## src/rtl/line_fill_engine.sv

```systemverilog
// Refill sequencer: reads one aligned cache line word-by-word from main memory, then writes it to L1 in one cycle.
// Latency: a fill accepted at edge k raises line_we/fill_done W*(L+1) edges later, where L is the memory valid delay.
// Backpressure: none queued; miss_req is ignored while busy, mm_valid is waited on in READ, clr aborts any fill.
module line_fill_engine #(
    parameter int ADDR_SIZE      = 14,
    parameter int WORD_SIZE      = 32,
    parameter int WORDS_PER_LINE = 8
) (
    input  logic                                MEM_CLK,
    input  logic                                RST,
    input  logic                                clr,
    input  logic                                miss_req,
    input  logic [ADDR_SIZE-1:0]                miss_addr,
    output logic                                busy,
    output logic                                mm_re,
    output logic [ADDR_SIZE-1:0]                mm_addr,
    output logic                                mm_rst,
    input  logic                                mm_valid,
    input  logic [WORD_SIZE-1:0]                mm_data,
    output logic                                line_we,
    output logic [ADDR_SIZE-1:0]                line_addr,
    output logic [WORDS_PER_LINE*WORD_SIZE-1:0] line_data,
    output logic                                fill_done
);

    localparam int CW = $clog2(WORDS_PER_LINE);
    localparam int LW = WORDS_PER_LINE * WORD_SIZE;

    typedef enum logic [1:0] {
        IDLE  = 2'd0,
        READ  = 2'd1,
        GAP   = 2'd2,
        WRITE = 2'd3
    } state_t;

    state_t               state_q, state_d;
    logic [CW-1:0]        cnt_q, cnt_d;
    logic [ADDR_SIZE-1:0] base_q, base_d;
    logic [LW-1:0]        line_buf_q;
    logic [ADDR_SIZE-1:0] line_addr_q;
    logic [LW-1:0]        line_data_q;

    // Capture a word only when it answers our own READ request; clr wins over a coincident valid.
    logic buf_we;
    // The last GAP of a fill publishes the completed line; the published copy survives later aborts and refills.
    logic line_load;

    // State register, word counter and latched line base.
    always_ff @(posedge MEM_CLK or posedge RST) begin
        if (RST) begin
            state_q <= IDLE;
            cnt_q   <= '0;
            base_q  <= '0;
        end else begin
            state_q <= state_d;
            cnt_q   <= cnt_d;
            base_q  <= base_d;
        end
    end

    // Next-state logic and registered-state output decodes.
    always_comb begin
        state_d   = state_q;
        cnt_d     = cnt_q;
        base_d    = base_q;
        busy      = (state_q != IDLE);
        mm_re     = 1'b0;
        mm_addr   = '0;
        mm_rst    = clr;
        line_we   = 1'b0;
        fill_done = 1'b0;
        buf_we    = 1'b0;
        line_load = 1'b0;

        case (state_q)
            IDLE: begin
                if (miss_req) begin
                    base_d  = miss_addr & ~ADDR_SIZE'(WORDS_PER_LINE - 1);
                    cnt_d   = '0;
                    state_d = READ;
                end
            end
            READ: begin
                mm_re   = 1'b1;
                // Base low bits are zero, so OR-ing the counter never carries out of the line.
                mm_addr = base_q | ADDR_SIZE'(cnt_q);
                if (mm_valid) begin
                    buf_we  = !clr;
                    state_d = GAP;
                end
            end
            GAP: begin
                mm_rst = 1'b1;
                if (cnt_q == CW'(WORDS_PER_LINE - 1)) begin
                    line_load = !clr;
                    state_d   = WRITE;
                end else begin
                    cnt_d   = cnt_q + 1'b1;
                    state_d = READ;
                end
            end
            WRITE: begin
                line_we   = 1'b1;
                fill_done = 1'b1;
                state_d   = IDLE;
            end
            default: state_d = IDLE;
        endcase

        if (clr) begin
            state_d = IDLE;
            cnt_d   = '0;
        end
    end

    // Word buffer: each returning word lands in the slot selected by the word counter.
    always_ff @(posedge MEM_CLK or posedge RST) begin
        if (RST) begin
            line_buf_q <= '0;
        end else begin
            for (int i = 0; i < WORDS_PER_LINE; i++) begin
                if (buf_we && (cnt_q == CW'(i))) begin
                    line_buf_q[i*WORD_SIZE +: WORD_SIZE] <= mm_data;
                end
            end
        end
    end

    // Published line: loaded on entry to WRITE and held until the next completed fill.
    always_ff @(posedge MEM_CLK or posedge RST) begin
        if (RST) begin
            line_addr_q <= '0;
            line_data_q <= '0;
        end else if (line_load) begin
            line_addr_q <= base_q;
            line_data_q <= line_buf_q;
        end
    end

    assign line_addr = line_addr_q;
    assign line_data = line_data_q;

endmodule
```

## config.mk

```make
export PLATFORM = ihp-sg13g2
export DESIGN_NAME = line_fill_engine
export DESIGN_NICKNAME = d
export VERILOG_FILES = /design/src/rtl/line_fill_engine.sv
export SDC_FILE = /design/constraint.sdc
export NUM_CORES = 1
export LEC_CHECK = 0
export ABC_AREA = 1
export BUFFER_PORTS_ARGS = -buffer_cell sg13g2_buf_4
export CORE_ASPECT_RATIO = 0.7
export CORE_UTILIZATION = 40
export DETAILED_ROUTE_END_ITERATION = 8
export PLACE_DENSITY_LB_ADDON = 0.12
export SLEW_MARGIN = 40
export SYNTH_ARGS = -nofsm -noshare
export SYNTH_HDL_FRONTEND = slang
export SYNTH_SLANG_ARGS = --single-unit
```

## constraint.sdc

```tcl
create_clock -name MEM_CLK -period 11.6 [get_ports MEM_CLK]
set_clock_uncertainty 0.05 [all_clocks]
set_input_delay 1.74 -clock MEM_CLK [delete_from_list [all_inputs] [get_ports MEM_CLK]]
set_output_delay 1.74 -clock MEM_CLK [all_outputs]
set_load 0.01 [all_outputs]
```

## Word level (Yosys, flattened, before mapping)

Index checks and enable logic that the tools add are counted.

- Register bits: 539
- Input bits: 51
- Output and inout port bits: 289
- Logic and storage cells: 61

- Add/sub/neg operators: 1
- Eq/ne operators: 13
- Multiplexer cells: 17
- Bitwise logic cells: 1
- Reductions and logical operators: 16

Operator list:

| cell | count |
|---|---|
| $mux W14 | 1 |
| $or A14 B3 Y14 | 1 |
| $eq A3 B3 Y1 const B | 4 |
| $mux W3 | 3 |
| $ne A3 B3 Y1 const B | 3 |
| $logic_and A1 B1 Y1 | 8 |
| $mux W2 | 4 |
| $pmux W2 S4 | 1 |
| $mux W1 | 7 |
| $eq A3 B2 Y1 const B | 2 |
| $pmux W3 S2 | 1 |
| $eq A2 B2 Y1 const B | 2 |
| $reduce_and A2 Y1 | 2 |
| $add A3 B1 Y3 const B | 1 |
| $eq A3 B1 Y1 const B | 1 |
| $logic_not A3 Y1 | 1 |
| $reduce_and A3 Y1 | 1 |
| $reduce_bool A3 Y1 | 1 |
| $eq A2 B1 Y1 const B | 1 |
| $logic_not A2 Y1 | 1 |
| $reduce_bool A2 Y1 | 1 |
| $logic_not A1 Y1 | 1 |

## Logic depth before layout (Yosys ltp)

Gate-level depths: netlist of the first run.

- Depth in word-level cells: 4
- Depth in mapped cells: 10

## Worst setup path after synthesis of the first run

No wires, ideal clock.

- Path type: input to output
- Start point: input clr
- End point: output mm_rst
- Data arrival time: 1.848 ns
- Slack: 7.962 ns
- Stages: 2
- Buffers on the path: 0
- Cell sequence: inv_2 -> o21ai_1

- Cells in the longest elaborated chain, start to end: 1

Ends and longest elaborated chain:

| element | line | source |
|---|---|---|
| start, declared | 11 | `input logic clr,` |
| $mux W1 | 75 | `case (state_q)` |
| end, declared | 17 | `output logic mm_rst,` |

Every way passes these cells.

## Worst setup path after layout of the first run

Ends and elaborated chain as after synthesis.

==> flow_summary_export.csv, run 1 <==
group,metric,value,unit
run_status,outcome,"complete, but fails checks",
run_status,violations,"max-fanout violations",
die,die_y,306,µm
routing,num_vias,17600,
cts,cts.sinks,539,
synthesis,synth-seq-area-share,63.1,%
timing,setup_viol,0,
worst_setup_path,path_max_fanout,5,
placement,dpl.cell_count,2830,
routing,highest_layer,"Metal5",
run,drv_cap,0,
timing,clock.fmax,262,MHz
worst_setup_path,start_kind,"input pin",
die,initial_core_util,40.4,%
placement,globalplace.congestion,0.485,
die,die-area,0.129,mm²
cts,clk_pin_slew,0.02,ns
die,die_width,421,µm
timing,fanout_violations,1,
routing,drc,0,
worst_setup_path,critPathLaunch,"clr",
timing,rsz0062_at_grt,"no",
global_routing,grt_first_pass_wirelength,146,mm
timing,relSlewSlack,82.2,%
cells_and_area,utilization,49.2,%
cts,cts_setup_buffers,0,
worst_setup_path,crit_slowest_cell,"buf_4",
placement,portBuffers,333,
cts,cts_buffer_depth,3,
timing,tightestPinTransition,0.446,ns
global_routing,grt_pass1_vias,18400,
cells_and_area,layout_common_cells,"nand2_1, dfrbpq_1, buf_4",
cells_and_area,multi_input_area,0.0113,mm²
worst_setup_path,rr_startpoint,"state_q[1]",
timing,setup_tns,0,ns
routing,avgRoutedWirePerCell,33.9,µm
routing,wl,99.3,mm
routing,antenna_left,0,
worst_setup_path,crit_chain,"buf_4 > inv_2 > o21ai_1 > buf_4",
cells_and_area,drive_gt1_share,15.9,%
die,core,0.104,mm²
die,rows,71,
cts,cts_htree_levels,4,
worst_setup_path,cp.arrival,2.03,ns
worst_setup_path,timing.reg2reg.setup_slack,9.03,ns
worst_setup_path,critical_path.endpoint_type,"primary output",
power_and_ir_drop,power_leakage,3640,nW
power_and_ir_drop,ir_worst_vdd,1730,µV
placement,dpl.hpwl,74.1,mm
cells_and_area,areaGrowthSynthToFinish,21.8,%
cts,cts_buffers,85,
global_routing,antenna_found_initial,0,
cells_and_area,fin_nets,2968,
global_routing,grt.total_usage,9.94,%
worst_setup_path,r2r_cells,13,
routing,drt_iter0_drc,827,
worst_setup_path,cp_common_cell,"buf_4",
worst_setup_path,path_depth,4,
cts,holdBufCountCts,0,
cells_and_area,diodes,0,
global_routing,grt_max_degree,17,
synthesis,yosys_register_bits,539,
cts,worstSkewPairLatency,0.33,ns
cells_and_area,instances_no_fill,2928,
cells_and_area,final_common_cell,"nand2_1",
synthesis,syn-cell-area,0.0418,mm²
routing,first_pass_iters,5,
worst_setup_path,worst-path-buf-inv,3,
routing,metal4_length,2.25,mm
cts,root_buffer,"buf_16",
worst_setup_path,crit-reg2reg-capture,"line_buf_q[157]",
synthesis,synth_cells,2378,
global_routing,grt_overflow,0,
synthesis,synth-warning-count,1,
worst_setup_path,critPathRequiredTime,9.81,ns
timing,hold_viol,0,
cells_and_area,seqCellArea,0.0264,mm²
hold_path,whs_path_depth,2,
worst_setup_path,crit_type,"input pin to primary output",
cells_and_area,fillCellCount,5868,
timing,period_minus_slack,3.82,ns
worst_setup_path,critPathTopFamily,"buffers and inverters",
cts,post_cts_resized,0,
synthesis,synth.avg_cell_area,17.6,µm²
timing,maxSlewViolCount,0,
synthesis,ys_types,21,
routing,wl_metal2,52.1,mm
worst_setup_path,crit_end,"mm_rst",
power_and_ir_drop,p_per_area,90.5,mW/mm²
routing,wl_metal3,45.0,mm
die,n_tap_cell,0,
worst_setup_path,critical-path-max-stage-delay,0.13,ns
timing,finalCritPeriodShare,33.0,%
hold_path,holdCritPathClass,"flip-flop to flip-flop",
routing,vias_per_cell,6.02,
cts,cts_tree,"built",
die,io_pins,340,
-- routing by layer --
layer | track usage, % | vias to the layer above
Metal1 | - | 9140
Metal4 | 0.104 | 2
Metal2 | 24.1 | 8200
Metal5 | 0 | -
Metal3 | 16.3 | 277
-- kinds of logic (layout without fill, tap and decap cells) --
| logic type | Yosys count | after routing | share of synthesized area [%] |
|---|---|---|---|
| flip-flops | 539 | 539 | 63.1 |
| AO/OA/AOI/OAI | 315 | 315 | 6.83 |
| buffers and inverters | 493 | 1041 | 9.85 |
| AND/OR/NAND/NOR | 1030 | 1030 | 20.2 |
| other | 1 | 3 | 0.0174 |
-- cells in the mapped netlist --
master,instances,area [µm²]
nand2_1,700,5080
dfrbpq_1,539,26400
inv_1,277,1510
o21ai_1,269,2440
nand4_1,224,2440
buf_2,81,735
buf_1,68,494
nor2_1,64,464
a21oi_1,46,417
buf_8,44,1040
nand2_2,29,316
buf_4,19,276
nand3_1,8,72.6
inv_2,3,21.8
buf_16,1,45.4
nand2b_1,1,9.07
nand3b_1,1,12.7
nor2_2,1,10.9
nor3_1,1,9.07
nor3_2,1,16.3
tielo,1,7.26
-- flip-flops by register name (all words and copies together), names as in the netlist --
signal	cells
cnt_q	3
line_addr	11
base_q	11
line_data	256
line_buf_q	256
state_q	2
-- worst reg2reg max path: stages (launching register included) --
cell	delay (ns)
dfrbpq_1	0.20
inv_2	0.07
nand2_2	0.09
buf_1	0.16
nor3_2	0.26
buf_1	0.26
buf_1	0.22
buf_1	0.18
buf_1	0.19
buf_1	0.19
buf_1	0.18
buf_1	0.19
nand4_1	0.15
nand2_1	0.07
-- stage by stage --
step | cell area [µm²] | power [mW] | hold slack (ns) | worst slack [ns]
floorplan | 41800 | 2.80 | 0.215 | 0.554
global route | 50900 | 4.71 | 0.242 | 7.76
detailed placement | 46500 | 2.81 | 0.228 | 7.62
CTS | 50900 | 4.62 | 0.233 | 7.78
finish | 50900 | 4.61 | 0.234 | 7.78
global placement | 46500 | 2.80 | 0.228 | 7.65
-- power by group --
group / internal (mW) / total (mW) / switching, mW
clock: 1.23 / 1.82 / 0.591
sequential: 2.60 / 2.62 / 0.0241
combinational: 0.0496 / 0.165 / 0.115
-- cell type report --
cell class / count / area share (%)
clock buffers: 98 / 8.73
flip-flops and latches: 539 / 51.9
repair buffers: 663 / 14.2
inverters: 280 / 3.00
multi-input cells: 1345 / 22.2
tie cells: 3 / 0.0428
-- worst min path at each step --
stage / end / from / slack (ns)
floorplan: line_buf_q[160] / line_buf_q[160] / 0.21
global placement: line_buf_q[179] / line_buf_q[179] / 0.23
detailed placement: line_buf_q[163] / line_buf_q[163] / 0.23
CTS: line_data[1] / line_buf_q[1] / 0.23
global route: line_buf_q[174] / line_buf_q[174] / 0.24
finish: line_buf_q[86] / line_buf_q[86] / 0.23
(Power assumes the default switching activity.)
==> run 2: changes to the inputs <==
==> constraint.sdc (replaced) <==
create_clock -name MEM_CLK -period 3.8 [get_ports MEM_CLK]
set_clock_uncertainty 0.05 [all_clocks]
set_input_delay 0.57 -clock MEM_CLK [delete_from_list [all_inputs] [get_ports MEM_CLK]]
set_output_delay 0.57 -clock MEM_CLK [all_outputs]
set_load 0.01 [all_outputs]
==> flow_summary_export.csv, run 2 (same netlist as run 1, synthesis figures left out) <==
group,metric,value,unit
die,die_y,306,µm
timing,period_minus_slack,2.19,ns
routing,num_vias,17700,
timing,maxSlewViolCount,0,
timing,setup_viol,0,
power_and_ir_drop,p_per_area,276,mW/mm²
timing,rsz0062_at_grt,"no",
worst_setup_path,rr_startpoint,"state_q[1]",
die,initial_core_util,40.4,%
power_and_ir_drop,ir_worst_vdd,16200,µV
worst_setup_path,crit_type,"input pin to flip-flop",
worst_setup_path,critical-path-max-stage-delay,0.46,ns
global_routing,antenna_found_initial,0,
routing,drt_iter0_drc,974,
routing,wl,99.8,mm
die,io_pins,340,
global_routing,grt.total_usage,9.94,%
hold_path,holdCritPathClass,"flip-flop to flip-flop",
cells_and_area,layout_common_cells,"nand2_1, dfrbpq_1, buf_4",
cts,cts_htree_levels,4,
cells_and_area,fin_nets,2969,
worst_setup_path,crit_chain,"buf_4 > inv_1 > nor3_2 > buf_1 > nand3_1 > buf_1 > buf_1 > buf_1 > nand2_1 > nand2_1",
timing,relSlewSlack,77.2,%
hold_path,whs_path_depth,2,
routing,metal4_length,2.60,mm
run_status,violations,"max-fanout violations",
power_and_ir_drop,power.total,14.0,mW
routing,drc,0,
die,die-area,0.129,mm²
routing,antenna_left,0,
worst_setup_path,critPathRequiredTime,3.96,ns
cells_and_area,final_common_cell,"nand2_1",
cells_and_area,diodes,0,
placement,dpl.hpwl,73.9,mm
cells_and_area,instances_no_fill,2929,
die,core,0.104,mm²
cts,cts_tree,"built",
routing,wl_metal2,52.5,mm
power_and_ir_drop,power_leakage,3640,nW
die,die_width,421,µm
cts,clk_pin_slew,0.02,ns
worst_setup_path,critical_path.endpoint_type,"flip-flop",
worst_setup_path,path_max_fanout,8,
routing,first_pass_iters,5,
cts,worstSkewPairLatency,0.33,ns
cts,holdBufCountCts,0,
die,rows,71,
worst_setup_path,critPathLaunch,"mm_valid",
cts,post_cts_resized,0,
worst_setup_path,crit_end,"line_buf_q[122]",
worst_setup_path,crit_slowest_cell,"nor3_2",
cts,cts_buffer_depth,3,
cts,root_buffer,"buf_16",
placement,placed_cell_area,0.0465,mm²
timing,fanout_violations,1,
timing,setup_tns,0,ns
placement,globalplace.congestion,0.476,
worst_setup_path,crit-reg2reg-capture,"line_buf_q[122]",
worst_setup_path,start_kind,"input pin",
worst_setup_path,r2r_cells,10,
timing,finalCritPeriodShare,57.6,%
cells_and_area,drive_gt1_share,16.1,%
global_routing,grt_overflow,0,
placement,dpl.cell_count,2831,
cells_and_area,final_cell_area,0.0510,mm²
worst_setup_path,cp_common_cell,"buf_1",
run,drv_cap,0,
timing,clock.fmax,457,MHz
cts,cts_setup_buffers,0,
timing,hold_viol,0,
routing,vias_per_cell,6.03,
die,n_tap_cell,0,
placement,portBuffers,333,
routing,wl_metal3,44.7,mm
timing,tightestPinTransition,0.572,ns
cells_and_area,areaGrowthSynthToFinish,21.8,%
worst_setup_path,timing.reg2reg.setup_slack,1.64,ns
cts,cts_buffers,85,
worst_setup_path,cp.arrival,2.35,ns
global_routing,grt_max_degree,17,
global_routing,grt_first_pass_wirelength,145,mm
global_routing,grt_pass1_vias,18300,
routing,avgRoutedWirePerCell,34.1,µm
run_status,outcome,"complete, but fails checks",
cts,cts.sinks,539,
run 2: cell count changes in the layout (fill, tap and decap cells not counted), sizes merged:
cell,before,now
buf,761,762
run 2: report_power, final:
part / total, mW / internal, mW / switching (mW)
sequential: 8.00 / 7.93 / 0.0725
combinational: 0.510 / 0.153 / 0.357
clock: 5.54 / 3.74 / 1.79
total: 14.0 / 11.8 / 2.22
run 2: metal layers:
layer	global-route usage (%)	share of wire, %
Metal3	16.2	45
Metal5	0	0.027
Metal2	24.0	53
Metal4	0.289	2.6
run 2: area by class of cell:
cell class              instances  area (µm²)
flip-flops and latches        539       26400
inverters                     280        1530
multi-input cells            1345       11300
fillers                      5846       52600
clock buffers                  98        4450
tie cells                       3        21.8
repair buffers                664        7260
run 2: worst min path at each step:
stage,slack [ns],start,endpoint
detailed placement,0.23,line_buf_q[100],line_buf_q[100]
global placement,0.23,line_buf_q[100],line_buf_q[100]
floorplan,0.21,line_buf_q[160],line_buf_q[160]
CTS,0.23,line_buf_q[93],line_data[93]
global route,0.24,line_buf_q[213],line_buf_q[213]
finish,0.23,line_buf_q[212],line_buf_q[212]
run 2: critical path: cells and delay by family:
kind | cells | cell delay (ns)
buffers and inverters | 6 | 0.94
AND/OR/NAND/NOR | 4 | 0.83
run 2: through the flow:
stage	util (%)	worst slack [ns]	hold slack [ns]
after floorplan	-	0.663	0.215
after global placement	44.9	1.33	0.226
after detailed placement	44.9	1.29	0.229
after CTS	49.2	1.66	0.228
after global routing	49.2	1.49	0.245
final	49.2	1.61	0.234
==> run 3: changes to the inputs <==
==> constraint.sdc (replaced) <==
create_clock -name MEM_CLK -period 1.8 [get_ports MEM_CLK]
set_clock_uncertainty 0.05 [all_clocks]
set_input_delay 0.27 -clock MEM_CLK [delete_from_list [all_inputs] [get_ports MEM_CLK]]
set_output_delay 0.27 -clock MEM_CLK [all_outputs]
set_load 0.01 [all_outputs]
==> flow_summary_export.csv, run 3 (same netlist as run 1, synthesis figures left out) <==
group,metric,value,unit
cts,cts_tree,"built",
cells_and_area,utilization,50.0,%
run_status,violations,"max-fanout violations",
cells_and_area,layout_common_cells,"nand2_1, dfrbpq_1, buf_4",
cts,cts_htree_levels,4,
cells_and_area,fillCellCount,5832,
timing,finalCritPeriodShare,89.1,%
cts,cts_buffer_depth,3,
die,die-area,0.129,mm²
hold_path,holdCritPathClass,"input pin to flip-flop",
global_routing,grt.total_usage,10.1,%
timing,period_minus_slack,1.60,ns
global_routing,grt_overflow,0,
worst_setup_path,cp.arrival,1.28,ns
worst_setup_path,start_kind,"flip-flop",
placement,globalplace.congestion,0.508,
timing,rsz0062_at_grt,"no",
die,die_y,306,µm
global_routing,antenna_found_initial,0,
timing,fanout_violations,1,
timing,maxSlewViolCount,0,
run,drv_cap,0,
worst_setup_path,path_max_fanout,8,
routing,vias_per_cell,6.04,
placement,dpl.hpwl,75.7,mm
worst_setup_path,crit_type,"flip-flop to primary output",
routing,wl,101,mm
die,rows,71,
cts,root_buffer,"buf_16",
timing,relSlewSlack,83.5,%
cells_and_area,final_common_cell,"nand2_1",
die,initial_core_util,40.4,%
routing,first_pass_iters,5,
routing,drc,0,
power_and_ir_drop,ir_worst_vdd,15400,µV
global_routing,grt_pass1_vias,18900,
routing,metal4_length,2.85,mm
placement,portBuffers,333,
cells_and_area,fin_nets,3043,
power_and_ir_drop,p_per_area,574,mW/mm²
power_and_ir_drop,power.total,29.7,mW
global_routing,grt_first_pass_wirelength,149,mm
timing,setup_viol,0,
timing,clock.fmax,623,MHz
cts,cts.sinks,539,
cts,clk_pin_slew,0.02,ns
die,core,0.104,mm²
routing,drt_iter0_drc,1062,
routing,avgRoutedWirePerCell,33.7,µm
timing,hold_viol,0,
die,n_tap_cell,0,
global_routing,grt_max_degree,17,
cells_and_area,areaGrowthSynthToFinish,23.9,%
worst_setup_path,critPathRequiredTime,1.48,ns
routing,wl_metal3,45.3,mm
run_status,outcome,"complete, but fails checks",
routing,wl_metal2,53.0,mm
routing,antenna_left,0,
cts,cts_buffers,85,
routing,highest_layer,"Metal5",
timing,setup_tns,0,ns
die,die_width,421,µm
power_and_ir_drop,power_leakage,3600,nW
cells_and_area,diodes,0,
worst_setup_path,critical_path.endpoint_type,"primary output",
cells_and_area,drive_gt1_share,17.6,%
timing,tightestPinTransition,0.415,ns
die,io_pins,340,
cts,cts_setup_buffers,0,
routing,num_vias,18100,
cts,worstSkewPairLatency,0.33,ns
==> run 3: changes by cell type in the layout (fill, tap and decap cells not counted), sizes merged <==
cell	previous run	this run
buf	762	836
==> run 3: final cells by class <==
cell class	instances	area (µm²)	share of cell area (%)
flip-flops and latches	539	26400	51.0
multi-input cells	1345	11300	21.8
repair buffers	738	8090	15.6
clock buffers	98	4450	8.58
inverters	280	1540	2.98
tie cells	3	21.8	0.0420
==> run 3: timing repair <==
action,CTS,global route
hold buffers,0,0
gates resized for setup,0,1
setup endpoints to repair,0,11
==> run 3: power by group <==
group          total, mW  switching (mW)  internal (mW)
Clock               11.7            3.81           7.90
Combinational       1.12           0.759          0.359
Sequential          16.9           0.162           16.7
Total               29.7            4.73           25.0
==> run 3: per-layer routing <==
metal / global-route usage, % / vias up
Metal5: 0 / -
Metal1: - / 9291
Metal3: 16.5 / 340
Metal2: 24.6 / 8494
Metal4: 0.211 / 11
==> run 3: path summary, 6_finish.rpt <==
kind                                 from             end  slack (ns)  depth (start not counted)
hold / removal              miss_addr[10]      base_q[10]        0.08                          3
min in group asynchronous             RST  line_buf_q[44]        0.22                          3
hold reg to reg            line_buf_q[27]  line_buf_q[27]        0.23                          2
setup reg to reg                 cnt_q[2]   line_data[80]        0.20                          8
setup / recovery               state_q[1]      mm_addr[1]        0.20                          5
max in group asynchronous             RST       base_q[6]        0.93                          5
==> run 3: critical path: stages, from the launching register on <==
cell	delay [ns]
dfrbpq_1	0.21
inv_2	0.07
nand2_2	0.06
buf_1	0.19
nor2_1	0.26
buf_4	0.17
==> run 3: per-stage QoR <==
step           hold WS (ns)  instance area (µm²)  instances  setup slack, ns
3_5_place_dp          0.228                47300       2905           0.0612
2_1_floorplan         0.215                41800       2380           0.0899
5_1_grt             0.00662                51800       3003         0.000862
4_1_cts              0.0161                51800       3003           0.0884
6_report             0.0761                51800       3003            0.196
3_3_place_gp          0.226                47300       2903            0.196
